This run uses the ASAP7 PDK with modified .lib files. The gates' delay, capacitance and power values were changed, so the results differ from those of the original ASAP7. The other PDK files (.lef, .gds, wire RC) are unchanged.

===== config.mk =====
export PLATFORM = asap7
export DESIGN_NAME = mmu_feeder_flat
export DESIGN_NICKNAME = d
export VERILOG_FILES = /design/src/rtl/mmu_pkg.sv /design/src/rtl/mmu_feeder_if.sv /design/src/rtl/mmu_skew_line.sv /design/src/rtl/mmu_feeder.sv /design/src/flat_wrapper.sv
export SDC_FILE = /design/constraint.sdc
export NUM_CORES = 1
export LEC_CHECK = 0
export BC_NLDM_LIB_FILES = /design/modified/asap7sc7p5t_AO_RVT_FF_nldm_211120.lib /design/modified/asap7sc7p5t_INVBUF_RVT_FF_nldm_220122.lib /design/modified/asap7sc7p5t_OA_RVT_FF_nldm_211120.lib /design/modified/asap7sc7p5t_SIMPLE_RVT_FF_nldm_211120.lib /design/modified/asap7sc7p5t_SEQ_RVT_FF_nldm_220123.lib
export BUFFER_PORTS_ARGS = -buffer_cell BUFx2_ASAP7_75t_R
export CAP_MARGIN = 20
export CORE_ASPECT_RATIO = 0.75
export CORE_MARGIN = 2.5
export CORE_UTILIZATION = 59
export CORNER = BC
export CTS_CLUSTER_SIZE = 28
export DETAILED_ROUTE_END_ITERATION = 16
export GPL_TIMING_DRIVEN = 0
export HOLD_SLACK_MARGIN = 10.0
export PLACE_DENSITY = 0.78
export SLEW_MARGIN = 10
export SYNTH_ARGS = -nofsm -noshare
export SYNTH_HDL_FRONTEND = slang
export SYNTH_SLANG_ARGS = --single-unit

===== constraint.sdc =====
# times in ps, capacitances in fF
create_clock -name clk -period 200 [get_ports clk]
set_input_delay 30 -clock clk [delete_from_list [all_inputs] [get_ports clk]]
set_output_delay 30 -clock clk [all_outputs]
set_load 1 [all_outputs]

===== src/rtl/mmu_pkg.sv =====
// Shared defaults, FSM state encoding and lane-slice helper for the MMU feeder.
package mmu_pkg;

  localparam int MMU_N  = 4;
  localparam int MMU_DW = 8;

  typedef enum logic [2:0] {
    IDLE     = 3'd0,
    LOAD_WT  = 3'd1,
    SHIFT_WT = 3'd2,
    STREAM   = 3'd3,
    DRAIN    = 3'd4
  } mmu_state_e;

  // LSB position of lane `lane` in a packed row of `dw`-bit elements.
  function automatic int lane_lsb(input int lane, input int dw);
    return lane * dw;
  endfunction

endpackage


===== src/rtl/mmu_feeder_if.sv =====
// Operand-side valid/ready handshakes plus the MMU-facing drive bundle.
// slave = feeder side; master = operand buffers and MMU observer.
interface mmu_feeder_if
  import mmu_pkg::*;
#(
  parameter int N  = MMU_N,
  parameter int DW = MMU_DW
);
  logic            wt_valid;
  logic            wt_ready;
  logic [N*DW-1:0] wt_row;
  logic            dat_valid;
  logic            dat_ready;
  logic            dat_last;
  logic [N*DW-1:0] dat_row;
  logic            control;
  logic [N*DW-1:0] wt_arr;
  logic [N*DW-1:0] data_arr;
  logic            busy;
  logic            done;

  modport master (
    output wt_valid, wt_row, dat_valid, dat_last, dat_row,
    input  wt_ready, dat_ready, control, wt_arr, data_arr, busy, done
  );

  modport slave (
    input  wt_valid, wt_row, dat_valid, dat_last, dat_row,
    output wt_ready, dat_ready, control, wt_arr, data_arr, busy, done
  );
endinterface


===== src/rtl/mmu_skew_line.sv =====
// Zero-reset DEPTH-stage delay line for one lane; DEPTH=0 is a plain wire.
// Latency DEPTH cycles, never stalls.
module mmu_skew_line #(
  parameter int DEPTH = 1,
  parameter int DW    = 8
) (
  input  logic          clk,
  input  logic          rst_n,
  input  logic [DW-1:0] din,
  output logic [DW-1:0] dout
);

  if (DEPTH == 0) begin : g_wire
    logic unused_clk_rst;
    assign unused_clk_rst = clk ^ rst_n;
    assign dout = din;
  end else begin : g_shift
    logic [DEPTH-1:0][DW-1:0] stage_q, stage_d;

    always_comb begin
      stage_d    = stage_q;
      stage_d[0] = din;
      for (int i = 1; i < DEPTH; i++) stage_d[i] = stage_q[i-1];
    end

    always_ff @(posedge clk or negedge rst_n) begin
      if (!rst_n) stage_q <= '0;
      else        stage_q <= stage_d;
    end

    assign dout = stage_q[DEPTH-1];
  end

endmodule


===== src/rtl/mmu_feeder.sv =====
// Buffers N weight rows, shifts them into the MMU (control=1, N cycles), then streams diagonally skewed activations.
// Registered outputs; lane j lags acceptance by j edges; ready is state-driven. MMU_FEEDER_BUBBLE_CNT_EN adds bubble_cnt.
module mmu_feeder
  import mmu_pkg::*;
#(
  parameter int N  = MMU_N,
  parameter int DW = MMU_DW
) (
  input  logic clk,
  input  logic rst_n,
  mmu_feeder_if.slave bus
`ifdef MMU_FEEDER_BUBBLE_CNT_EN
  ,
  output logic [15:0] bubble_cnt
`endif
);

  localparam int CW = (N > 1) ? $clog2(N) : 1;
  localparam logic [CW-1:0] LAST_IDX   = CW'(N - 1);
  localparam logic [CW-1:0] DRAIN_LAST = CW'(N - 2);

  mmu_state_e state_q, state_d;
  logic [CW-1:0] wt_cnt_q, wt_cnt_d;
  logic [CW-1:0] sh_cnt_q, sh_cnt_d;
  logic [CW-1:0] drain_cnt_q, drain_cnt_d;
  logic [N-1:0][N*DW-1:0] wt_buf_q, wt_buf_d;

  logic            control_q, control_d;
  logic [N*DW-1:0] wt_arr_q, wt_arr_d;
  logic [N*DW-1:0] data_arr_q, data_arr_d;
  logic            wt_ready_q, wt_ready_d;
  logic            dat_ready_q, dat_ready_d;
  logic            busy_q, busy_d;
  logic            done_q, done_d;

  logic            wt_hs, dat_hs;
  logic [N*DW-1:0] skew_in, skew_out;

  // Ready flops only rise in the states that accept, so these imply the state.
  assign wt_hs   = bus.wt_valid  & wt_ready_q;
  assign dat_hs  = bus.dat_valid & dat_ready_q;
  assign skew_in = dat_hs ? bus.dat_row : '0;

  for (genvar j = 0; j < N; j++) begin : g_lane
    mmu_skew_line #(.DEPTH(j), .DW(DW)) u_line (
      .clk  (clk),
      .rst_n(rst_n),
      .din  (skew_in[lane_lsb(j, DW) +: DW]),
      .dout (skew_out[lane_lsb(j, DW) +: DW])
    );
  end

  always_comb begin
    state_d     = state_q;
    wt_cnt_d    = wt_cnt_q;
    sh_cnt_d    = sh_cnt_q;
    drain_cnt_d = drain_cnt_q;
    wt_buf_d    = wt_buf_q;
    if (wt_hs) wt_buf_d[wt_cnt_q] = bus.wt_row;

    case (state_q)
      IDLE, LOAD_WT: begin
        if (wt_hs) begin
          if (wt_cnt_q == LAST_IDX) begin
            state_d  = SHIFT_WT;
            wt_cnt_d = '0;
            sh_cnt_d = '0;
          end else begin
            state_d  = LOAD_WT;
            wt_cnt_d = wt_cnt_q + 1'b1;
          end
        end
      end
      SHIFT_WT: begin
        if (sh_cnt_q == LAST_IDX) begin
          state_d  = STREAM;
          sh_cnt_d = '0;
        end else begin
          sh_cnt_d = sh_cnt_q + 1'b1;
        end
      end
      STREAM: begin
        if (dat_hs && bus.dat_last) begin
          state_d     = DRAIN;
          drain_cnt_d = '0;
        end
      end
      DRAIN: begin
        if (drain_cnt_q == DRAIN_LAST) begin
          state_d     = IDLE;
          drain_cnt_d = '0;
        end else begin
          drain_cnt_d = drain_cnt_q + 1'b1;
        end
      end
      default: state_d = IDLE;
    endcase

    // Outputs track the next state so they line up with the state register.
    control_d   = (state_d == SHIFT_WT);
    wt_arr_d    = control_d ? wt_buf_d[sh_cnt_d] : '0;
    data_arr_d  = skew_out;
    wt_ready_d  = (state_d == IDLE) || (state_d == LOAD_WT);
    dat_ready_d = (state_d == STREAM);
    busy_d      = (state_d != IDLE);
    done_d      = (state_d == DRAIN) && (drain_cnt_d == DRAIN_LAST);
  end

  always_ff @(posedge clk or negedge rst_n) begin
    if (!rst_n) begin
      state_q     <= IDLE;
      wt_cnt_q    <= '0;
      sh_cnt_q    <= '0;
      drain_cnt_q <= '0;
      wt_buf_q    <= '0;
      control_q   <= 1'b0;
      wt_arr_q    <= '0;
      data_arr_q  <= '0;
      wt_ready_q  <= 1'b0;
      dat_ready_q <= 1'b0;
      busy_q      <= 1'b0;
      done_q      <= 1'b0;
    end else begin
      state_q     <= state_d;
      wt_cnt_q    <= wt_cnt_d;
      sh_cnt_q    <= sh_cnt_d;
      drain_cnt_q <= drain_cnt_d;
      wt_buf_q    <= wt_buf_d;
      control_q   <= control_d;
      wt_arr_q    <= wt_arr_d;
      data_arr_q  <= data_arr_d;
      wt_ready_q  <= wt_ready_d;
      dat_ready_q <= dat_ready_d;
      busy_q      <= busy_d;
      done_q      <= done_d;
    end
  end

  assign bus.control   = control_q;
  assign bus.wt_arr    = wt_arr_q;
  assign bus.data_arr  = data_arr_q;
  assign bus.wt_ready  = wt_ready_q;
  assign bus.dat_ready = dat_ready_q;
  assign bus.busy      = busy_q;
  assign bus.done      = done_q;

`ifdef MMU_FEEDER_BUBBLE_CNT_EN
  logic [15:0] bubble_cnt_q, bubble_cnt_d;

  always_comb begin
    bubble_cnt_d = bubble_cnt_q;
    if (state_d == SHIFT_WT && state_q != SHIFT_WT)
      bubble_cnt_d = '0;
    else if (state_q == STREAM && !dat_hs && bubble_cnt_q != 16'hFFFF)
      bubble_cnt_d = bubble_cnt_q + 16'd1;
  end

  always_ff @(posedge clk or negedge rst_n) begin
    if (!rst_n) bubble_cnt_q <= '0;
    else        bubble_cnt_q <= bubble_cnt_d;
  end

  assign bubble_cnt = bubble_cnt_q;
`endif

endmodule


===== src/flat_wrapper.sv =====
// flat-port wrapper written by rule: the top's interface ports become plain ports
module mmu_feeder_flat import mmu_pkg::*;
#(
  parameter int N  = MMU_N,
  parameter int DW = MMU_DW
)
  (clk, rst_n, bus_wt_valid, bus_wt_row, bus_dat_valid, bus_dat_last, bus_dat_row, bus_wt_ready, bus_dat_ready, bus_control, bus_wt_arr, bus_data_arr, bus_busy, bus_done);
  mmu_feeder_if #(.N(N), .DW(DW)) bus_i ();
  input  logic clk;
  input  logic rst_n;
  input wire logic [$bits(bus_i.wt_valid)-1:0] bus_wt_valid;
  input wire logic [$bits(bus_i.wt_row)-1:0] bus_wt_row;
  input wire logic [$bits(bus_i.dat_valid)-1:0] bus_dat_valid;
  input wire logic [$bits(bus_i.dat_last)-1:0] bus_dat_last;
  input wire logic [$bits(bus_i.dat_row)-1:0] bus_dat_row;
  output wire logic [$bits(bus_i.wt_ready)-1:0] bus_wt_ready;
  output wire logic [$bits(bus_i.dat_ready)-1:0] bus_dat_ready;
  output wire logic [$bits(bus_i.control)-1:0] bus_control;
  output wire logic [$bits(bus_i.wt_arr)-1:0] bus_wt_arr;
  output wire logic [$bits(bus_i.data_arr)-1:0] bus_data_arr;
  output wire logic [$bits(bus_i.busy)-1:0] bus_busy;
  output wire logic [$bits(bus_i.done)-1:0] bus_done;
  assign bus_i.wt_valid = bus_wt_valid;
  assign bus_i.wt_row = bus_wt_row;
  assign bus_i.dat_valid = bus_dat_valid;
  assign bus_i.dat_last = bus_dat_last;
  assign bus_i.dat_row = bus_dat_row;
  assign bus_wt_ready = bus_i.wt_ready;
  assign bus_dat_ready = bus_i.dat_ready;
  assign bus_control = bus_i.control;
  assign bus_wt_arr = bus_i.wt_arr;
  assign bus_data_arr = bus_i.data_arr;
  assign bus_busy = bus_i.busy;
  assign bus_done = bus_i.done;
  mmu_feeder #(.N(N), .DW(DW)) u_core (.clk(clk), .rst_n(rst_n), .bus(bus_i));
endmodule

===== asap7_excerpts/config.mk =====
# From asap7/config.mk (excerpt)
# The design's config.mk overrides what is set with ?=.
export DONT_USE_CELLS          = *x1p*_ASAP7* *xp*_ASAP7*
export DONT_USE_CELLS          += SDF* ICG*
export MIN_ROUTING_LAYER       ?= M2
export MIN_CLK_ROUTING_LAYER   ?= M4
export MAX_ROUTING_LAYER       ?= M7

===== asap7_excerpts/tech.lef =====
# From asap7/lef/asap7_tech_1x_201209.lef (excerpt)
LAYER M2
  TYPE ROUTING ;
  DIRECTION HORIZONTAL ;
  WIDTH 0.018 ;
  PITCH 0.045 0.036 ;
END M2
LAYER M3
  TYPE ROUTING ;
  DIRECTION VERTICAL ;
  PITCH 0.036 ;
  WIDTH 0.018 ;
END M3
LAYER M4
  TYPE ROUTING ;
  DIRECTION HORIZONTAL ;
  PITCH 0.048 ;
  WIDTH 0.024 ;
END M4
LAYER M5
  TYPE ROUTING ;
  DIRECTION VERTICAL ;
  PITCH 0.048 ;
  WIDTH 0.024 ;
END M5
LAYER M6
  TYPE ROUTING ;
  DIRECTION HORIZONTAL ;
  PITCH 0.064 ;
  WIDTH 0.032 ;
END M6
LAYER M7
  TYPE ROUTING ;
  DIRECTION VERTICAL ;
  PITCH 0.064 ;
  WIDTH 0.032 ;
  TYPE ROUTING ;
  DIRECTION VERTICAL ;
END M7
# From asap7/lef/asap7sc7p5t_28_R_1x_220121a.lef (excerpt)
SITE asap7sc7p5t
  CLASS CORE ;
  SIZE 0.054 BY 0.270 ;
END asap7sc7p5t

===== asap7_excerpts/setRC.tcl =====
# From asap7/setRC.tcl (excerpt)
# kohm/um and fF/um, for estimates until the routed wires are extracted.
set_layer_rc -layer M2 -resistance 4.62311E-02 -capacitance 1.84542E-01
set_layer_rc -layer M3 -resistance 3.63251E-02 -capacitance 1.53955E-01
set_layer_rc -layer M4 -resistance 2.03083E-02 -capacitance 1.89434E-01
set_layer_rc -layer M5 -resistance 1.93005E-02 -capacitance 1.71593E-01
set_layer_rc -layer M6 -resistance 1.18619E-02 -capacitance 1.76146E-01
set_layer_rc -layer M7 -resistance 1.25311E-02 -capacitance 1.47030E-01
set_wire_rc -signal -resistance 3.23151E-02 -capacitance 1.73323E-01
set_wire_rc -clock -resistance 5.13971E-02 -capacitance 1.44549E-01

===== asap7_excerpts/modified/cells.lib =====
/* Modified .lib (not the original ASAP7 values) */
/* Excerpt of the modified library that the flow read. It holds, for a selection of cell families,
   the type with the most instances after synthesis (run 1). It also covers part of the worst setup
   path after layout (run 1). Some of that path's arcs have their delay table, with only the index
   points near the path's slews and loads. Where several tables fit an arc's edges, the slowest sets
   its delay; tables that set no delay on this path are left out. Further tables are examples, with
   their first few index points only. All files have the units and conditions of the first. Other
   cells, attributes and tables are omitted. */
/* /design/modified/asap7sc7p5t_AO_RVT_FF_nldm_211120.lib (modified) */
library (asap7sc7p5t_AO_RVT_FF_nldm_211120) {
  delay_model : table_lookup;
  capacitive_load_unit (1,ff);
  leakage_power_unit : "1pW";
  time_unit : "1ps";
  voltage_unit : "1V";
  input_threshold_pct_fall : 50;
  input_threshold_pct_rise : 50;
  nom_voltage : 0.77;
  output_threshold_pct_fall : 50;
  output_threshold_pct_rise : 50;
  slew_lower_threshold_pct_fall : 10;
  slew_lower_threshold_pct_rise : 10;
  slew_upper_threshold_pct_fall : 90;
  slew_upper_threshold_pct_rise : 90;
  lu_table_template (delay_template_7x7_x1) {
    variable_1 : input_net_transition;
    variable_2 : total_output_net_capacitance;
  }
  cell (AO21x1_ASAP7_75t_R) {
    area : 0.08748;
    pin (Y) {
      direction : output;
      function : "(A1 * A2) + (B)";
      max_capacitance : 46.08;
      timing () {
        related_pin : "B";
        timing_sense : positive_unate;
        timing_type : combinational;
        when : "(!A1 * A2)";
        cell_fall (delay_template_7x7_x1) {
          index_1 ("5, 10, 20");
          index_2 ("0.72, 1.44");
          values ( \
            "9.29126, 10.6447", \
            "9.98243, 11.3369", \
            "11.2774, 12.6453" \
          );
        }
      }
    }
    pin (A1) {
      direction : input;
      capacitance : 0.675809;
    }
    pin (A2) {
      direction : input;
      capacitance : 0.691249;
    }
    pin (B) {
      direction : input;
      capacitance : 0.691565;
    }
  }
  cell (AO221x1_ASAP7_75t_R) {
    area : 0.1458;
    pin (Y) {
      direction : output;
      function : "(A1 * A2) + (B1 * B2) + (C)";
      max_capacitance : 46.08;
      timing () {
        related_pin : "B2";
        timing_sense : positive_unate;
        timing_type : combinational;
        when : "(A1 * !A2 * B1 * !C)";
        cell_fall (delay_template_7x7_x1) {
          index_1 ("5, 10");
          index_2 ("0.72, 1.44");
          values ( \
            "12.1474, 13.7412", \
            "12.8976, 14.4934" \
          );
        }
      }
    }
    pin (A1) {
      direction : input;
      capacitance : 0.571594;
    }
    pin (A2) {
      direction : input;
      capacitance : 0.534331;
    }
    pin (B1) {
      direction : input;
      capacitance : 0.621774;
    }
    pin (B2) {
      direction : input;
      capacitance : 0.585969;
    }
    pin (C) {
      direction : input;
      capacitance : 0.582509;
    }
  }
  cell (AOI21x1_ASAP7_75t_R) {
    area : 0.11664;
    leakage_power () {
      value : 94.5273;
    }
    pin (Y) {
      direction : output;
      function : "(!A1 * !B) + (!A2 * !B)";
      max_capacitance : 23.04;
    }
    pin (A1) {
      direction : input;
      capacitance : 1.35137;
    }
    pin (A2) {
      direction : input;
      capacitance : 1.18785;
    }
    pin (B) {
      direction : input;
      capacitance : 1.35337;
    }
  }
}
/* /design/modified/asap7sc7p5t_INVBUF_RVT_FF_nldm_220122.lib (modified) */
library (asap7sc7p5t_INVBUF_RVT_FF_nldm_211120) {
  lu_table_template (delay_template_7x7_x1) {
    variable_1 : input_net_transition;
    variable_2 : total_output_net_capacitance;
  }
  cell (BUFx2_ASAP7_75t_R) {
    area : 0.0729;
    leakage_power () {
      value : 77.411;
    }
    pin (Y) {
      direction : output;
      function : "A";
      max_capacitance : 92.16;
    }
    pin (A) {
      direction : input;
      capacitance : 0.55396;
    }
  }
  cell (BUFx3_ASAP7_75t_R) {
    area : 0.08748;
    pin (Y) {
      direction : output;
      function : "A";
      max_capacitance : 92.16;
      timing () {
        related_pin : "A";
        timing_sense : positive_unate;
        timing_type : combinational;
        cell_fall (delay_template_7x7_x1) {
          index_1 ("5, 10, 20, 40");
          index_2 ("11.52, 23.04, 46.08");
          values ( \
            "11.5019, 16.403, 26.0673", \
            "12.3714, 17.2799, 26.9486", \
            "14.0445, 18.9491, 28.6076", \
            "16.7053, 21.6332, 31.2967" \
          );
        }
      }
    }
    pin (A) {
      direction : input;
      capacitance : 0.665772;
    }
  }
  cell (INVx1_ASAP7_75t_R) {
    area : 0.04374;
    leakage_power () {
      value : 41.0964;
    }
    pin (Y) {
      direction : output;
      function : "!A";
      max_capacitance : 46.08;
      timing () {
        related_pin : "A";
        timing_sense : negative_unate;
        timing_type : combinational;
        cell_fall (delay_template_7x7_x1) {
          index_1 ("20, 40");
          index_2 ("5.76, 11.52, 23.04");
          values ( \
            "19.7618, 32.0249, 56.7633", \
            "25.3424, 38.0434, 62.7488" \
          );
        }
      }
    }
    pin (A) {
      direction : input;
      capacitance : 0.881994;
    }
  }
}
/* /design/modified/asap7sc7p5t_OA_RVT_FF_nldm_211120.lib (modified) */
library (asap7sc7p5t_OA_RVT_FF_nldm_211120) {
  lu_table_template (delay_template_7x7_x1) {
    variable_1 : input_net_transition;
    variable_2 : total_output_net_capacitance;
  }
  power_lut_template (power_template_7x7_x1) {
    variable_1 : input_transition_time;
    variable_2 : total_output_net_capacitance;
  }
  cell (OA211x2_ASAP7_75t_R) {
    area : 0.11664;
    pin (Y) {
      direction : output;
      function : "(A1 * B * C) + (A2 * B * C)";
      max_capacitance : 92.16;
      timing () {
        related_pin : "A2";
        timing_sense : positive_unate;
        timing_type : combinational;
        cell_fall (delay_template_7x7_x1) {
          index_1 ("10, 20");
          index_2 ("1.44, 2.88, 5.76");
          values ( \
            "21.4373, 23.9727, 28.1147", \
            "24.2212, 26.7568, 30.8535" \
          );
        }
      }
    }
    pin (A1) {
      direction : input;
      capacitance : 0.665634;
    }
    pin (A2) {
      direction : input;
      capacitance : 0.701615;
    }
    pin (B) {
      direction : input;
      capacitance : 0.537531;
    }
    pin (C) {
      direction : input;
      capacitance : 0.550131;
    }
  }
  cell (OA21x2_ASAP7_75t_R) {
    area : 0.10206;
    leakage_power () {
      value : 145.623;
    }
    pin (Y) {
      direction : output;
      function : "(A1 * B) + (A2 * B)";
      max_capacitance : 92.16;
      internal_power () {
        related_pin : "B";
        when : "(!A1 * A2)";
        rise_power (power_template_7x7_x1) {
          index_1 ("5, 10, 20");
          index_2 ("1.44, 2.88, 5.76");
          values ( \
            "0.278586, 0.291478, 0.305845", \
            "0.271016, 0.283053, 0.298183", \
            "0.264914, 0.273527, 0.278833" \
          );
        }
      }
    }
    pin (A1) {
      direction : input;
      capacitance : 0.760579;
    }
    pin (A2) {
      direction : input;
      capacitance : 0.797643;
    }
    pin (B) {
      direction : input;
      capacitance : 0.782675;
    }
  }
}
/* /design/modified/asap7sc7p5t_SIMPLE_RVT_FF_nldm_211120.lib (modified) */
library (asap7sc7p5t_SIMPLE_RVT_FF_nldm_250407) {
  lu_table_template (delay_template_7x7) {
    variable_1 : input_net_transition;
    variable_2 : total_output_net_capacitance;
  }
  power_lut_template (power_template_7x7) {
    variable_1 : input_transition_time;
    variable_2 : total_output_net_capacitance;
  }
  cell (AND3x1_ASAP7_75t_R) {
    area : 0.08748;
    cell_leakage_power : 71.5754;
    leakage_power () {
      value : 71.5754;
    }
    pin (Y) {
      direction : output;
      function : "(A * B * C)";
      max_capacitance : 46.08;
      timing () {
        related_pin : "A";
        timing_sense : positive_unate;
        timing_type : combinational;
        cell_rise (delay_template_7x7) {
          index_1 ("5, 10, 20");
          index_2 ("0.72, 1.44, 2.88");
          values ( \
            "14.5913, 16.9628, 21.0122", \
            "15.7546, 18.1128, 22.156", \
            "18.0604, 20.431, 24.4869" \
          );
        }
      }
    }
    pin (A) {
      direction : input;
      capacitance : 0.855852;
    }
    pin (B) {
      direction : input;
      capacitance : 0.802306;
    }
    pin (C) {
      direction : input;
      capacitance : 0.845496;
    }
  }
  cell (NAND2x1_ASAP7_75t_R) {
    area : 0.08748;
    cell_leakage_power : 45.2741;
    leakage_power () {
      value : 45.2741;
    }
    pin (Y) {
      direction : output;
      function : "(!A) + (!B)";
      max_capacitance : 46.08;
      timing () {
        related_pin : "A";
        timing_sense : negative_unate;
        timing_type : combinational;
        cell_rise (delay_template_7x7) {
          index_1 ("5, 10, 20");
          index_2 ("0.72, 1.44");
          values ( \
            "5.35091, 6.73247", \
            "6.48185, 7.87166", \
            "8.48307, 10.1367" \
          );
        }
      }
      internal_power () {
        related_pin : "B";
        rise_power (power_template_7x7) {
          index_1 ("5, 10");
          index_2 ("0.72, 1.44");
          values ( \
            "0.279711, 0.305815", \
            "0.255113, 0.277761" \
          );
        }
      }
    }
    pin (A) {
      direction : input;
      capacitance : 1.30557;
    }
    pin (B) {
      direction : input;
      capacitance : 1.30747;
    }
  }
  cell (NOR2x1_ASAP7_75t_R) {
    area : 0.08748;
    cell_leakage_power : 45.8729;
    leakage_power () {
      value : 45.8729;
    }
    pin (Y) {
      direction : output;
      function : "(!A * !B)";
      max_capacitance : 46.08;
      timing () {
        related_pin : "A";
        timing_sense : negative_unate;
        timing_type : combinational;
        cell_rise (delay_template_7x7) {
          index_1 ("5, 10, 20");
          index_2 ("0.72, 1.44");
          values ( \
            "4.66781, 5.96741", \
            "5.50625, 6.84733", \
            "6.58643, 8.18536" \
          );
        }
      }
    }
    pin (A) {
      direction : input;
      capacitance : 1.37269;
    }
    pin (B) {
      direction : input;
      capacitance : 1.39128;
    }
  }
  cell (OR4x1_ASAP7_75t_R) {
    area : 0.10206;
    pin (Y) {
      direction : output;
      function : "(A) + (B) + (C) + (D)";
      max_capacitance : 46.08;
      timing () {
        related_pin : "C";
        timing_sense : positive_unate;
        timing_type : combinational;
        cell_fall (delay_template_7x7) {
          index_1 ("20, 40");
          index_2 ("0.72, 1.44");
          values ( \
            "19.37, 21.3758", \
            "21.4526, 23.5343" \
          );
        }
      }
    }
    pin (A) {
      direction : input;
      capacitance : 0.716054;
    }
    pin (B) {
      direction : input;
      capacitance : 0.668873;
    }
    pin (C) {
      direction : input;
      capacitance : 0.667444;
    }
    pin (D) {
      direction : input;
      capacitance : 0.687183;
    }
  }
  cell (OR5x1_ASAP7_75t_R) {
    area : 0.11664;
    cell_leakage_power : 62.3169;
    leakage_power () {
      value : 62.3169;
    }
    pin (Y) {
      direction : output;
      function : "(A) + (B) + (C) + (D) + (E)";
      max_capacitance : 46.08;
    }
    pin (A) {
      direction : input;
      capacitance : 0.618401;
    }
    pin (B) {
      direction : input;
      capacitance : 0.569501;
    }
    pin (C) {
      direction : input;
      capacitance : 0.567317;
    }
    pin (D) {
      direction : input;
      capacitance : 0.567759;
    }
    pin (E) {
      direction : input;
      capacitance : 0.612197;
    }
  }
  cell (TIEHIx1_ASAP7_75t_R) {
    area : 0.04374;
    cell_leakage_power : 0.830252;
    leakage_power () {
      value : 0.830252;
    }
    pin (H) {
      direction : output;
      function : "1";
    }
  }
  cell (XNOR2x2_ASAP7_75t_R) {
    area : 0.16038;
    cell_leakage_power : 188.325;
    leakage_power () {
      value : 188.325;
    }
    pin (Y) {
      direction : output;
      function : "(A * B) + (!A * !B)";
      max_capacitance : 92.16;
      timing () {
        related_pin : "A";
        timing_sense : non_unate;
        timing_type : combinational;
        cell_rise (delay_template_7x7) {
          index_1 ("5, 10, 20");
          index_2 ("1.44, 2.88");
          values ( \
            "19.2838, 21.3925", \
            "20.3584, 22.4721", \
            "22.239, 24.35" \
          );
        }
      }
    }
    pin (A) {
      direction : input;
      capacitance : 1.34198;
    }
    pin (B) {
      direction : input;
      capacitance : 1.25778;
    }
  }
}
/* /design/modified/asap7sc7p5t_SEQ_RVT_FF_nldm_220123.lib (modified) */
library (asap7sc7p5t_SEQ_RVT_FF_nldm_220123) {
  lu_table_template (delay_template_7x7) {
    variable_1 : input_net_transition;
    variable_2 : total_output_net_capacitance;
  }
  power_lut_template (passive_power_template_7x1) {
    variable_1 : input_transition_time;
  }
  cell (DFFASRHQNx1_ASAP7_75t_R) {
    area : 0.37908;
    leakage_power () {
      value : 129.656;
    }
    pin (QN) {
      direction : output;
      function : "IQN";
      max_capacitance : 46.08;
      timing () {
        related_pin : "CLK";
        timing_sense : non_unate;
        timing_type : rising_edge;
        cell_rise (delay_template_7x7) {
          index_1 ("5, 10, 20");
          index_2 ("1.44, 2.88, 5.76");
          values ( \
            "31.9759, 36.5813, 44.2269", \
            "33.1808, 37.7884, 45.4324", \
            "35.3203, 39.9275, 47.5739" \
          );
        }
      }
    }
    pin (CLK) {
      direction : input;
      capacitance : 0.719507;
      internal_power () {
        when : "(!D * !RESETN * !SETN * !QN)";
        rise_power (passive_power_template_7x1) {
          index_1 ("5, 10, 20");
          values ( \
            "0.29436, 0.290101, 0.285975" \
          );
        }
      }
    }
    pin (D) {
      direction : input;
      capacitance : 0.891503;
    }
    pin (RESETN) {
      direction : input;
      capacitance : 1.14816;
    }
    pin (SETN) {
      direction : input;
      capacitance : 1.66518;
    }
    ff (IQN,IQNN) {
      clear : "!SETN";
      clocked_on : "CLK";
      next_state : "!D";
      preset : "!RESETN";
    }
  }
}

Results with the modified .lib:
Word level (Yosys, flattened, before mapping)
Index checks and enable logic that the tools add are counted.
{"block": "word_totals", "mem_bits_ro": 0, "ramBits": 0, "out_inout_bits": 69, "elab_cells": 72, "memories": 0, "latchBits": 0, "reg_bits": 254, "inputBits": 69}
{"block": "op_classes", "n_div": 0, "n_reduce_logical": 9, "eq_ne": 12, "n_addsub": 3, "n_lt_le_gt_ge": 3, "bitwise": 2, "shifts": 0, "mul": 0, "n_mux": 22}
{"cell": "bitwise mux 128 bit", "count": 1}
{"cell": "2-to-1 mux 128 bit", "count": 1}
{"cell": "2-to-1 mux 32 bit", "count": 4}
{"cell": "binary-select mux 32 bit (select 2 bit)", "count": 1}
{"cell": "demux 32 bit (select 2 bit)", "count": 1}
{"cell": "2-to-1 mux 2 bit", "count": 7}
{"cell": "equality test 3 x 2 -> 1 bit, second input constant", "count": 4}
{"cell": "2-to-1 mux 3 bit", "count": 4}
{"cell": "case mux 3 bit (4 select lines)", "count": 1}
{"cell": "equality test 2 bit, second input constant", "count": 4}
{"cell": "case mux 2 bit (2 select lines)", "count": 2}
{"cell": "adder 2 x 1 -> 2 bit, second input constant", "count": 3}
{"cell": "equality test 3 x 1 -> 1 bit, second input constant", "count": 2}
{"cell": "equality test 3 bit, second input constant", "count": 2}
{"cell": "zero test 3 bit", "count": 2}
{"cell": "less-than comparator 2 x 3 -> 1 bit, second input constant", "count": 2}
{"cell": "logical AND 1 bit", "count": 3}
{"cell": "nonzero test 3 bit", "count": 1}
{"cell": "bitwise AND 1 bit", "count": 2}
{"cell": ">= comparator 2 x 1 -> 1 bit, second input constant", "count": 1}
{"cell": "AND reduction 2 bit", "count": 1}
{"cell": "OR reduction 2 bit", "count": 1}
{"cell": "logical OR 1 bit", "count": 1}

Logic depth before layout (Yosys ltp)
Gate-level depths: netlist (run 1).
{"block": "logic_depth", "ltp_word": 9, "ltp_mapped": 11, "depth_no_buf": 7}

Cells and area by module
Synthesis (run 1) repeated with hierarchy kept, for this count alone.
{"block": "unflattened", "cells_unflattened": 1100, "area_unflattened_um2": 175.091}
{"mod": "mmu_feeder", "cells_per_inst": 993, "area_per_inst_um2": 152.682, "seq_area_each_um2": 78.090, "instances": 1}
{"mod": "mmu_skew_line (u_core.g_lane[3].u_line)", "cells_per_inst": 49, "area_per_inst_um2": 10.891, "seq_area_each_um2": 9.098, "instances": 1}
{"mod": "mmu_skew_line (u_core.g_lane[2].u_line)", "cells_per_inst": 33, "area_per_inst_um2": 7.275, "seq_area_each_um2": 6.065, "instances": 1}
{"mod": "mmu_skew_line (u_core.g_lane[1].u_line)", "cells_per_inst": 17, "area_per_inst_um2": 3.660, "seq_area_each_um2": 3.033, "instances": 1}
{"mod": "mmu_skew_line (u_core.g_lane[0].u_line)", "cells_per_inst": 8, "area_per_inst_um2": 0.583, "seq_area_each_um2": 0.000, "instances": 1}

Worst setup path after synthesis (run 1)
OpenSTA, ideal clock, no wires.
{"block": "synth_timing", "kind": "register to register", "from": "reg u_core.state_q[2]", "to": "reg u_core.wt_arr_q[30], in the netlist u_core.bus.wt_arr[30]", "t_required_ps": 195.9, "path_stages_with_launch": 8, "setup_ps": 4.1, "path_slack_ps": 19.5, "t_arrival_ps": 176.4, "n_path_buf": 1, "period_less_slack_ps": 180.5, "cell_sequence": "DFFASRHQNx1 > INVx2 > OR5x1 > OA21x2 > OA211x2 > BUFx3 > OA211x2 > AO221x1"}
{"block": "synth_via", "elab_chain_len": 6, "word_cells_on_any_way": 16, "cone_classes": "eq/ne (5); mux (9); reduce/logical (2)"}
{"item": "start, declared", "line_no": "mmu_feeder.sv:22", "rtl": "mmu_state_e state_q, state_d;"}
{"item": "start signal, assigned", "line_no": "mmu_feeder.sv:124", "rtl": "state_q <= state_d;"}
{"item": "equality test 3 x 1 -> 1 bit / zero test 3 bit (equally long branches)", "line_no": "mmu_feeder.sv:61", "rtl": "case (state_q)"}
{"item": "OR reduction 2 bit", "line_no": "mmu_feeder.sv:61"}
{"item": "case mux 2 bit (2 select lines)", "line_no": "mmu_feeder.sv:61"}
{"item": "binary-select mux 32 bit (select 2 bit)", "line_no": "mmu_feeder.sv:101", "rtl": "wt_arr_d = control_d ? wt_buf_d[sh_cnt_d] : '0;"}
{"item": "2-to-1 mux 32 bit (not written as such)", "line_no": "mmu_feeder.sv:101"}
{"item": "2-to-1 mux 32 bit *", "line_no": "mmu_feeder.sv:101"}
{"item": "via u_core.wt_arr_d[30]", "line_no": "mmu_feeder.sv:29", "rtl": "logic [N*DW-1:0] wt_arr_q, wt_arr_d;"}
{"item": "end signal, assigned", "line_no": "mmu_feeder.sv:130", "rtl": "wt_arr_q <= wt_arr_d;"}
{"item": "end, declared", "line_no": "mmu_feeder.sv:29"}
Mark *: on every way through the listed nets, which the timed path passes. The rest lies on a longest branch. The select of a mux whose other input is x is not followed.
A chain may end at the register's enable or synchronous reset.

Final worst setup path (run 1)
{"block": "layout_timing", "from": "reg u_core.wt_cnt_q[1]", "to": "reg u_core.wt_arr_q[22], in the netlist u_core.bus.wt_arr[22]"}
{"block": "layout_via", "elab_chain_len": 9, "word_cells_on_any_way": 18, "cone_classes": "order compare (2); eq/ne (2); mux (13); reduce/logical (1)"}
{"item": "start, declared", "line_no": "mmu_feeder.sv:23", "rtl": "logic [CW-1:0] wt_cnt_q, wt_cnt_d;"}
{"item": "start signal, assigned", "line_no": "mmu_feeder.sv:125", "rtl": "wt_cnt_q <= wt_cnt_d;"}
{"item": "less-than comparator 2 x 3 -> 1 bit (not written as such) / >= comparator 2 x 1 -> 1 bit (equally long branches)", "line_no": "mmu_feeder.sv:59", "rtl": "if (wt_hs) wt_buf_d[wt_cnt_q] = bus.wt_row;"}
{"item": "logical AND 1 bit (not written as such)", "line_no": "mmu_feeder.sv:59"}
{"item": "2-to-1 mux 32 bit (not written as such)", "line_no": "mmu_feeder.sv:59"}
{"item": "demux 32 bit (select 2 bit)", "line_no": "mmu_feeder.sv:59"}
{"item": "bitwise mux 128 bit", "line_no": "mmu_feeder.sv:59"}
{"item": "2-to-1 mux 128 bit", "line_no": "mmu_feeder.sv:59"}
{"item": "binary-select mux 32 bit (select 2 bit)", "line_no": "mmu_feeder.sv:101"}
{"item": "2-to-1 mux 32 bit (not written as such)", "line_no": "mmu_feeder.sv:101"}
{"item": "2-to-1 mux 32 bit *", "line_no": "mmu_feeder.sv:101"}
{"item": "via u_core.wt_arr_d[22]", "line_no": "mmu_feeder.sv:29"}
Marks and branches as above.

Cells and area after synthesis (run 1), for the excerpt's cell types
{"lib_cell": "DFFASRHQNx1", "count": 254, "area_um2": 96.286}
{"lib_cell": "OA21x2", "count": 198, "area_um2": 20.208}
{"lib_cell": "INVx1", "count": 157, "area_um2": 6.867}
{"lib_cell": "NAND2x1", "count": 92, "area_um2": 8.048}
{"lib_cell": "OA211x2", "count": 90, "area_um2": 10.498}
{"lib_cell": "BUFx2", "count": 72, "area_um2": 5.249}
{"lib_cell": "AND3x1", "count": 46, "area_um2": 4.024}
{"lib_cell": "OR5x1", "count": 27, "area_um2": 3.149}
{"lib_cell": "AOI21x1", "count": 15, "area_um2": 1.750}
{"lib_cell": "AO21x1", "count": 13, "area_um2": 1.137}
{"lib_cell": "BUFx3", "count": 10, "area_um2": 0.875}
{"lib_cell": "AO221x1", "count": 7, "area_um2": 1.021}
{"lib_cell": "OR4x1", "count": 4, "area_um2": 0.408}
{"lib_cell": "NOR2x1", "count": 3, "area_um2": 0.262}
{"lib_cell": "XNOR2x2", "count": 1, "area_um2": 0.160}
{"lib_cell": "TIEHIx1", "count": 1, "area_um2": 0.044}
{"lib_cell": "other types (11)", "count": 87, "area_um2": 11.547}
{"lib_cell": "all cells", "count": 1077, "area_um2": 171.534}

Slew, load and delay along the final worst setup path (run 1)
Loads are pin plus wire capacitance. Wire resistance can move a delay away from a plain table lookup.
{"block": "layout_path_start", "kind": "register to register", "launch_clock_arrival_ps": 35.7}
{"lib_cell": "DFFASRHQNx1", "arc": "CLK->QN", "edges": "rise->rise", "wire_delay_in_ps": 0.0, "input_slew_ps": 7.0, "fanout": 5, "load_fF": 4.35, "arc_delay_ps": 40.8, "out_arrival_ps": 76.4}
{"lib_cell": "INVx1", "arc": "A->Y", "edges": "rise->fall", "wire_delay_in_ps": 0.6, "input_slew_ps": 29.5, "fanout": 8, "load_fF": 6.45, "arc_delay_ps": 23.4, "out_arrival_ps": 100.4}
{"lib_cell": "OR4x1", "arc": "C->Y", "edges": "fall->fall", "wire_delay_in_ps": 0.3, "input_slew_ps": 35.6, "fanout": 1, "load_fF": 0.65, "arc_delay_ps": 20.8, "out_arrival_ps": 121.5}
{"lib_cell": "BUFx2", "arc": "A->Y", "edges": "fall->fall", "wire_delay_in_ps": 0.0, "input_slew_ps": 6.8, "fanout": 6, "load_fF": 5.29, "arc_delay_ps": 9.8, "out_arrival_ps": 131.3}
{"lib_cell": "BUFx3", "arc": "A->Y", "edges": "fall->fall", "wire_delay_in_ps": 1.0, "input_slew_ps": 10.2, "fanout": 10, "load_fF": 14.30, "arc_delay_ps": 12.4, "out_arrival_ps": 144.7}
{"lib_cell": "BUFx2", "arc": "A->Y", "edges": "fall->fall", "wire_delay_in_ps": 2.5, "input_slew_ps": 17.5, "fanout": 10, "load_fF": 11.59, "arc_delay_ps": 15.3, "out_arrival_ps": 162.5}
{"lib_cell": "BUFx2", "arc": "A->Y", "edges": "fall->fall", "wire_delay_in_ps": 2.5, "input_slew_ps": 20.0, "fanout": 10, "load_fF": 9.98, "arc_delay_ps": 14.5, "out_arrival_ps": 179.5}
{"lib_cell": "OA211x2", "arc": "A2->Y", "edges": "fall->fall", "wire_delay_in_ps": 2.3, "input_slew_ps": 18.1, "fanout": 1, "load_fF": 1.07, "arc_delay_ps": 23.0, "out_arrival_ps": 204.8}
{"lib_cell": "AO21x1", "arc": "B->Y", "edges": "fall->fall", "wire_delay_in_ps": 0.1, "input_slew_ps": 9.2, "fanout": 1, "load_fF": 0.83, "arc_delay_ps": 10.0, "out_arrival_ps": 214.9}
{"lib_cell": "AO221x1", "arc": "B2->Y", "edges": "fall->fall", "wire_delay_in_ps": 0.1, "input_slew_ps": 4.8, "fanout": 1, "load_fF": 1.01, "arc_delay_ps": 12.7, "out_arrival_ps": 227.8}
{"block": "layout_path_end", "t_arrival_ps": 227.8, "t_required_ps": 231.8, "path_slack_ps": 4.0}

Results with the modified .lib:
==> reports/qor.tcl, run 1 <==
set qor(multiInputGateArea_um2) 61.7
set qor(antenna_violating_nets_post_route) 0
set qor(synthesized_area_um2) 172
set qor(port_buffers) 135
set qor(grt_max_degree) 92
set qor(share_clk_of_total_power_pct) 20.6
set qor(worst-setup-path-type) {flip-flop to flip-flop}
set qor(drive_gt1_share_pct) 46.1
set qor(async_reset_ff_share_pct) 100
set qor(cp-start-kind) {flip-flop}
set qor(grt_pass1_wl_um) 6190
set qor(slew_headroom_pct) 27.8
set qor(routed-via-count) 12642
set qor(rows) 53
set qor(dieHeight_um) 19.8
set qor(period_needed_ps) 196
set qor(cts_max_path_buffers) 3
set qor(cts-htree-levels) 2
set qor(netlist_top_cells_count) {254 x DFFASRHQNx1_ASAP7_75t_R, 198 x OA21x2_ASAP7_75t_R, 157 x INVx1_ASAP7_75t_R}
set qor(vias_per_cell) 7.16
set qor(worst_ir_drop_vdd_mv) 14.9
set qor(ys_ff_latch) 254
set qor(core_area_um2) 281
set qor(worst_setup_hold_path_clk_slew_ps) 8
set qor(endpoint_arrival_time_on_the_critical_path_ps) 228
set qor(power.sequential.fraction_pct) 26.6
set qor(holdCritPathClass) {input pin to flip-flop}
set qor(power_density_mw_per_mm2) 46000
set qor(synthesis.instances) 1077
set qor(grt_pass1_vias) 11590
set qor(synth_top_flop_cell) {DFFASRHQNx1_ASAP7_75t_R}
set qor(top_level_ports) 138
set qor(yosysMostFrequentCell) {DFFASRHQNx1_ASAP7_75t_R}
set qor(worst-path-buf-inv) 5
set qor(layout_worst_path_cycle_share_pct) 98.0
set qor(syn_to_final_growth_pct) 25.5
set qor(synth.yosys.warnings) 1
set qor(place.gp.congestion) 0.581
set qor(placement.cell_area_um2) 197
set qor(power_leakage_nw) 95.3
set qor(setup_violations) 0
set qor(critical_path.endpoint_type) {flip-flop}
set qor(timing.clock.skew_ps) 3.09
set qor(synth_cell_types) 27
set qor(nNetsFinal) 1709
set qor(clkSinkCount) 254
set qor(max_cap_violations) 0
set qor(internal-power_mw) 6.35
set qor(timing_worst_slew_pin_value_ps) 231
set qor(postSynthAreaPerCell_um2) 0.159
set qor(m3_wire_length_um) 2000
set qor(final_area_um2) 215
set qor(grt_overflow_total) 0
set qor(final-instance-count-excl-fill) 1765
set qor(switching_share_pct) 35.8
set qor(grt.total_usage_pct) 9.76
set qor(start_util_pct) 61.2
set qor(grt_setup_unrepaired) {no}
set qor(run_status) {finished clean}
set qor(drt-m2-wl_um) 1260
set qor(dr.first_iter.drc_count) 385
set qor(final.setup.worst_slack_ps) 3.97
set qor(numCtsBuffers) 35
set qor(fmax_ghz) 5.10
set qor(critPathMaxStageDelay_ps) 41
set qor(path_max_fanout) 10
set qor(synth_largest_area_cell) {DFFASRHQNx1_ASAP7_75t_R}
set qor(netSwitchingPower_mw) 3.55
set qor(clock_tree.root_cell) {BUFx4_ASAP7_75t_R}
set qor(cts_tree) {built}
set qor(worst_ep_required_time_ps) 232
set qor(clock_latency_ps) 37
set qor(power_frac_comb_pct) 52.8
set qor(whs_ps) 11.7
set qor(die_area_um2) 488
set qor(die_w_um) 24.7
set qor(num_antenna_cells) 0
set qor(m4RoutedLength_um) 573
set qor(synth.top_cells.by_area) {DFFASRHQNx1_ASAP7_75t_R 56%, OA21x2_ASAP7_75t_R 12%, OA211x2_ASAP7_75t_R 6.1%}
set qor(crit_path_frequent_cell) {BUFx2_ASAP7_75t_R}
set qor(dp_worst_setup_slack_ps) 1.66
set qor(critical_path.slowest_cell) {DFFASRHQNx1_ASAP7_75t_R}
set qor(path_delay_family) {buffers and inverters}
set qor(drc_errors) 0
set qor(count_of_endpoints_failing_hold_in_the_final_timing_report) 0
set qor(register_area_share_after_synthesis_pct) 56.1
set qor(detailedRoute.firstPassIterationCount) 4
set qor(wl_per_cell_um) 2.28
set qor(report.power.total_mw) 9.90
set qor(worstPathCellList) {INVx1 -> OR4x1 -> BUFx2 -> BUFx3 -> BUFx2 -> BUFx2 -> OA211x2 -> AO21x1 -> AO221x1}
set qor(dp_hpwl_um) 2710
set qor(number_of_fill_cells) 1341
set qor(seq_area_um2) 96.3
set qor(routed_wl_um) 4020
set qor(synth.top_cell.area_share_pct) 56.1
set qor(placed_cells_incl_taps) 1574
set qor(drv_slew) 0
==> layout make-up <==
type,instances,area share [%]
sequential,254,44.7
multi-input combinational,577,28.7
timing repair buffer,273,9.76
tie,254,5.16
clock buffer,53,3.91
inverter,161,3.30
buffer,84,2.98
tap,106,1.44
clock inverter,3,0.0813
==> flip-flops by register name, summed over array words and instances (netlist names) <==
signal,cells
u_core.bus.dat_ready,1
u_core.bus.wt_arr,32
u_core.bus.control,1
u_core.bus.data_arr,32
u_core.g_lane.u_line.dout,24
u_core.bus.busy,1
u_core.wt_cnt_q,2
u_core.wt_buf_q,128
u_core.bus.done,1
u_core.drain_cnt_q,2
u_core.sh_cnt_q,2
u_core.bus.wt_ready,1
u_core.state_q,3
u_core.g_lane.u_line.g_shift.stage_d,24
==> worst paths after layout <==
| kind | start | end | slack, ps | cells past startpoint |
|---|---|---|---|---|
| setup / recovery | u_core.wt_cnt_q[1] | u_core.bus.wt_arr[22] | 4 | 9 |
| hold / removal | bus_dat_row[18] | u_core.g_lane[2].u_line.g_shift.stage_d[10] | 12 | 4 |
| setup reg to reg | u_core.wt_cnt_q[1] | u_core.bus.wt_arr[22] | 4 | 9 |
| hold reg to reg | u_core.g_lane[3].u_line.dout[1] | u_core.bus.data_arr[25] | 25 | 1 |
| max in group asynchronous | rst_n | u_core.wt_buf_q[117] | 22 | 7 |
| min in group asynchronous | rst_n | u_core.bus.data_arr[2] | 18 | 5 |
==> power by group through the flow <==
stage | Sequential (mW) | Combinational (mW) | Clock, mW
after detailed placement | 2.67 | 5.06 | 0
final | 2.64 | 5.23 | 2.04
after floorplan | 2.64 | 4.38 | 0
after CTS | 2.65 | 5.15 | 2.04
after global routing | 2.66 | 5.39 | 2.11
after global placement | 2.67 | 5.01 | 0
==> layout by cell type, fill, tap and decap left out, types with 4 or more instances in the layout <==
| cell | netlist | layout |
|---|---|---|
| BUFx2_ASAP7_75t_R | 72 | 334 |
| DFFASRHQNx1_ASAP7_75t_R | 254 | 254 |
| TIEHIx1_ASAP7_75t_R | 1 | 254 |
| OA21x2_ASAP7_75t_R | 198 | 198 |
| INVx1_ASAP7_75t_R | 157 | 157 |
| NAND2x1_ASAP7_75t_R | 92 | 92 |
| OA211x2_ASAP7_75t_R | 90 | 90 |
| AND3x1_ASAP7_75t_R | 46 | 46 |
| BUFx8_ASAP7_75t_R | 0 | 30 |
| AND2x2_ASAP7_75t_R | 29 | 29 |
| OR5x1_ASAP7_75t_R | 27 | 27 |
| OA31x2_ASAP7_75t_R | 26 | 26 |
| BUFx3_ASAP7_75t_R | 10 | 17 |
| AOI21x1_ASAP7_75t_R | 15 | 15 |
| BUFx5_ASAP7_75t_R | 0 | 14 |
| AO21x1_ASAP7_75t_R | 13 | 13 |
| AND4x1_ASAP7_75t_R | 10 | 9 |
| INVx2_ASAP7_75t_R | 4 | 7 |
| AND5x1_ASAP7_75t_R | 7 | 7 |
| AO221x1_ASAP7_75t_R | 7 | 7 |
| BUFx4_ASAP7_75t_R | 0 | 6 |
| OR3x1_ASAP7_75t_R | 5 | 5 |
| OR4x1_ASAP7_75t_R | 4 | 4 |
==> worst reg2reg max path, delay by kind of cell (launching register included) <==
kind                   cells  stage delay, ps
DFF                        1              41
buffers and inverters      5              82
and+or+nand+nor            1              21
AOI/OAI and AO/OA          3              48
==> timing repair <==
item                                    CTS  global route
hold buffers                            125             3
hold endpoints to repair                155             3
endpoints found under the setup margin    2            28
gates resized for setup                   0             1
setup buffers                             2             5
==> kinds of logic after synthesis <==
group / synth area share (%)
compound gates: 23.6
buf+inv: 7.88
xor+xnor: 0.0935
other cells: 0.0255
flops: 56.1
simple gates: 12.3
==> metrics by stage <==
| stage | utilization [%] | TNS [ps] |
|---|---|---|
| detailed placement | 70.1 | 0 |
| floorplan | - | 0 |
| global route | 76.8 | 0 |
| CTS | 76.5 | 0 |
| global placement | 69.7 | -15912 |
| finish | 76.8 | 0 |
==> layer usage <==
metal	up-vias	global-route usage (%)	part of all wire, %
M3	1085	20.4	50
M5	4	2.87	4.6
M6	0	0	0.025
M1	4538	-	-
M7	-	0	0
M4	172	3.36	14
M2	6843	21.0	31
No activity file was read; power rests on OpenSTA's default activity.
==> inputs of run 2 (changes only) <==
--- a/config.mk
+++ b/config.mk
@@ -8,15 +8,17 @@
 export BC_NLDM_LIB_FILES = /design/modified/asap7sc7p5t_AO_RVT_FF_nldm_211120.lib /design/modified/asap7sc7p5t_INVBUF_RVT_FF_nldm_220122.lib /design/modified/asap7sc7p5t_OA_RVT_FF_nldm_211120.lib /design/modified/asap7sc7p5t_SIMPLE_RVT_FF_nldm_211120.lib /design/modified/asap7sc7p5t_SEQ_RVT_FF_nldm_220123.lib
 export BUFFER_PORTS_ARGS = -buffer_cell BUFx2_ASAP7_75t_R
 export CAP_MARGIN = 20
+export CELL_PAD_IN_SITES_DETAIL_PLACEMENT = 1
+export CELL_PAD_IN_SITES_GLOBAL_PLACEMENT = 1
 export CORE_ASPECT_RATIO = 0.75
 export CORE_MARGIN = 2.5
-export CORE_UTILIZATION = 59
+export CORE_UTILIZATION = 40
 export CORNER = BC
 export CTS_CLUSTER_SIZE = 28
 export DETAILED_ROUTE_END_ITERATION = 16
 export GPL_TIMING_DRIVEN = 0
 export HOLD_SLACK_MARGIN = 10.0
-export PLACE_DENSITY = 0.78
+export PLACE_DENSITY = 0.66
 export SLEW_MARGIN = 10
 export SYNTH_ARGS = -nofsm -noshare
 export SYNTH_HDL_FRONTEND = slang
Results with the modified .lib:
==> run 2 against run 1 <==
Clock skew increased by 1.7 ps; wire length is 9.2% higher; via count down 1.4%; highest routed layer is now M5.
==> reports/qor.tcl, run 2 (synthesis gave the netlist of run 1 again) <==
set qor(power_leakage_nw) 94.0 ;# was 95.3 nW
set qor(hold_depth) 2 ;# was 4
set qor(grt_setup_unrepaired) {no} ;# unchanged
set qor(report.power.total_mw) 9.75 ;# was 9.90 mW
set qor(endpoint_arrival_time_on_the_critical_path_ps) 216 ;# was 228 ps
set qor(grt_util_m4_pct) 1.98 ;# was 3.36%
set qor(drive_gt1_share_pct) 44.8 ;# was 46.1%
set qor(syn_to_final_growth_pct) 24.2 ;# was 25.5%
set qor(wl_per_cell_um) 2.51 ;# was 2.28 um
set qor(rr_worst_depth) 7 ;# was 9
set qor(timing.clock.skew_ps) 4.78 ;# was 3.09 ps
set qor(port_buffers) 135 ;# unchanged
set qor(count_of_endpoints_failing_hold_in_the_final_timing_report) 0 ;# unchanged
set qor(netSwitchingPower_mw) 3.61 ;# was 3.55 mW
set qor(grt_pass1_wl_um) 6580 ;# was 6190 um
set qor(worst_ir_drop_vdd_mv) 12.2 ;# was 14.9 mV
set qor(dp_worst_setup_slack_ps) -1.67 ;# was 1.66 ps
set qor(grt_pass1_vias) 11545 ;# was 11,590
set qor(drv_slew) 0 ;# unchanged
set qor(drt-m2-wl_um) 1780 ;# was 1260 um
set qor(timing_worst_slew_pin_value_ps) 215 ;# was 231 ps
set qor(whs_ps) 10.8 ;# was 11.7 ps
set qor(max_cap_violations) 0 ;# unchanged
set qor(die_area_um2) 663 ;# was 488 um2
set qor(switching_share_pct) 37.0 ;# was 35.8%
set qor(dr.first_iter.drc_count) 319 ;# was 385
set qor(slew_headroom_pct) 32.7 ;# was 27.8%
set qor(core_area_um2) 419 ;# was 281 um2
set qor(dp_hpwl_um) 3050 ;# was 2710 um
set qor(worst_ep_required_time_ps) 221 ;# was 232 ps
set qor(drc_errors) 0 ;# unchanged
set qor(placement.cell_area_um2) 197 ;# about the same
set qor(m4RoutedLength_um) 342 ;# was 573 um
set qor(start_util_pct) 41.0 ;# was 61.2%
set qor(m3_wire_length_um) 2090 ;# was 2000 um
set qor(top_level_ports) 138 ;# unchanged
set qor(grt_max_degree) 77 ;# was 92
set qor(detailedRoute.firstPassIterationCount) 4 ;# unchanged
set qor(vias_per_cell) 7.14 ;# was 7.16
set qor(rows) 65 ;# was 53
set qor(globalRoute.busiestLayer) {M2} ;# unchanged
set qor(numCtsBuffers) 17 ;# was 35
set qor(totalNegativeSetupSlack_ps) 0 ;# unchanged
set qor(dieHeight_um) 22.9 ;# was 19.8 um
set qor(power_frac_comb_pct) 54.1 ;# was 52.8%
set qor(cts_tree) {built} ;# unchanged
set qor(routed_wl_um) 4390 ;# was 4020 um
set qor(cts_max_path_buffers) 3 ;# unchanged
set qor(grt_overflow_total) 0 ;# unchanged
set qor(num_antenna_cells) 0 ;# unchanged
set qor(layout_worst_path_cycle_share_pct) 97.6 ;# was 98.0%
set qor(period_needed_ps) 195 ;# was 196 ps
set qor(clock_tree.root_cell) {BUFx8_ASAP7_75t_R} ;# was BUFx4_ASAP7_75t_R
set qor(path_max_fanout) 10 ;# unchanged
set qor(layout.cells.most_common) {BUFx2_ASAP7_75t_R} ;# unchanged
set qor(layout_common_cells) {314 x BUFx2_ASAP7_75t_R, 254 x DFFASRHQNx1_ASAP7_75t_R, 254 x TIEHIx1_ASAP7_75t_R, 198 x OA21x2_ASAP7_75t_R, 156 x INVx1_ASAP7_75t_R} ;# was 334 x BUFx2_ASAP7_75t_R, 254 x DFFASRHQNx1_ASAP7_75t_R, 254 x TIEHIx1_ASAP7_75t_R, 198 x OA21x2_ASAP7_75t_R, 157 x INVx1_ASAP7_75t_R
set qor(routed-via-count) 12469 ;# was 12,642
set qor(antenna_violating_nets_post_route) 0 ;# unchanged
set qor(worst-setup-path-type) {flip-flop to flip-flop} ;# unchanged
set qor(final-instance-count-excl-fill) 1747 ;# was 1,765
set qor(placed_cells_incl_taps) 1598 ;# was 1,574
set qor(final.setup.worst_slack_ps) 4.79 ;# was 3.97 ps
set qor(die_w_um) 28.9 ;# was 24.7 um
set qor(max_flop_register) {u_core.wt_buf_q} ;# unchanged
set qor(clock_latency_ps) 36 ;# was 37 ps
set qor(power_density_mw_per_mm2) 45700 ;# was 46,000 mW/mm2
set qor(cts-htree-levels) 1 ;# was 2
set qor(clkSinkCount) 254 ;# unchanged
set qor(fmax_ghz) 5.12 ;# was 5.10 GHz
set qor(critical_path.endpoint_type) {flip-flop} ;# unchanged
set qor(final_area_um2) 213 ;# was 215 um2
set qor(worst_setup_hold_path_clk_slew_ps) 10 ;# was 8 ps
set qor(place.gp.congestion) 0.555 ;# was 0.581
set qor(setup_violations) 0 ;# unchanged
set qor(grt_util_m2_pct) 18.4 ;# was 21.0%
set qor(power.sequential.fraction_pct) 26.9 ;# was 26.6%
set qor(holdCritPathClass) {input pin to flip-flop} ;# unchanged
set qor(cp-start-kind) {flip-flop} ;# unchanged
set qor(share_clk_of_total_power_pct) 18.9 ;# was 20.6%
set qor(nNetsFinal) 1679 ;# was 1,709
set qor(internal-power_mw) 6.14 ;# was 6.35 mW
set qor(grt_util_m3_pct) 15.5 ;# was 20.4%
set qor(run_status) {finished clean} ;# unchanged
set qor(largest_register_ff_count) 128 ;# unchanged
set qor(grt.total_usage_pct) 7.73 ;# was 9.76%
set qor(finish.utilization_pct) 50.9 ;# was 76.8%
-- run 2: power by group through the flow --
| stage | Sequential (mW) | Clock (mW) | Combinational (mW) |
|---|---|---|---|
| 2_1_floorplan | 2.64 | 0 | 4.38 |
| 3_3_place_gp | 2.68 | 0 | 5.08 |
| 3_5_place_dp | 2.67 | 0 | 5.11 |
| 4_1_cts | 2.64 | 1.87 | 5.23 |
| 5_1_grt | 2.65 | 1.92 | 5.47 |
| 6_report | 2.63 | 1.84 | 5.28 |
-- run 2: critical path, stage by stage (launching register included) --
cell	delay, ps
DFFASRHQNx1_ASAP7_75t_R	34
INVx2_ASAP7_75t_R	14
AND3x1_ASAP7_75t_R	26
OA21x2_ASAP7_75t_R	22
OA211x2_ASAP7_75t_R	26
BUFx3_ASAP7_75t_R	12
BUFx2_ASAP7_75t_R	15
OA31x2_ASAP7_75t_R	23
-- run 2: what timing repair did --
action | CTS | global route
pin swaps | 0 | 2
gates cloned | 0 | 0
endpoints found under the hold margin | 114 | 8
endpoints found under the setup margin | 27 | 20
hold buffers | 102 | 6
setup buffers | 9 | 6
resized for setup | 1 | 2
-- run 2: final timing paths --
check                                                                 start                              end  slack [ps]
worst max-delay path                                   u_core.bus.dat_ready             u_core.bus.wt_arr[9]           5
worst min-delay path                                          bus_wt_row[2]              u_core.wt_buf_q[66]          11
worst max register to register                         u_core.bus.dat_ready             u_core.bus.wt_arr[9]           5
worst min register to register  u_core.g_lane[3].u_line.g_shift.stage_d[17]  u_core.g_lane[3].u_line.dout[1]          22
max in group asynchronous                                             rst_n            u_core.bus.wt_arr[23]          55
min in group asynchronous                                             rst_n           u_core.bus.data_arr[6]          16
-- run 2: area by class of cell --
type                            count  area (um2)
Fill cell                        2736         206
Sequential cell                   254        96.3
Multi-Input combinational cell    577        61.7
Timing Repair Buffer              261        20.1
Tie cell                          254        11.1
Inverter                          161        7.12
Buffer                             84        6.42
Clock buffer                       22        6.12
Tap cell                          130        3.79
Clock inverter                      4       0.394
-- run 2: layer usage --
metal | up-vias | part of all wire, %
M2 | 7264 | 41
M6 | 0 | 0
M3 | 615 | 48
M5 | 0 | 3.8
M7 | - | 0
M1 | 4466 | -
M4 | 124 | 7.8
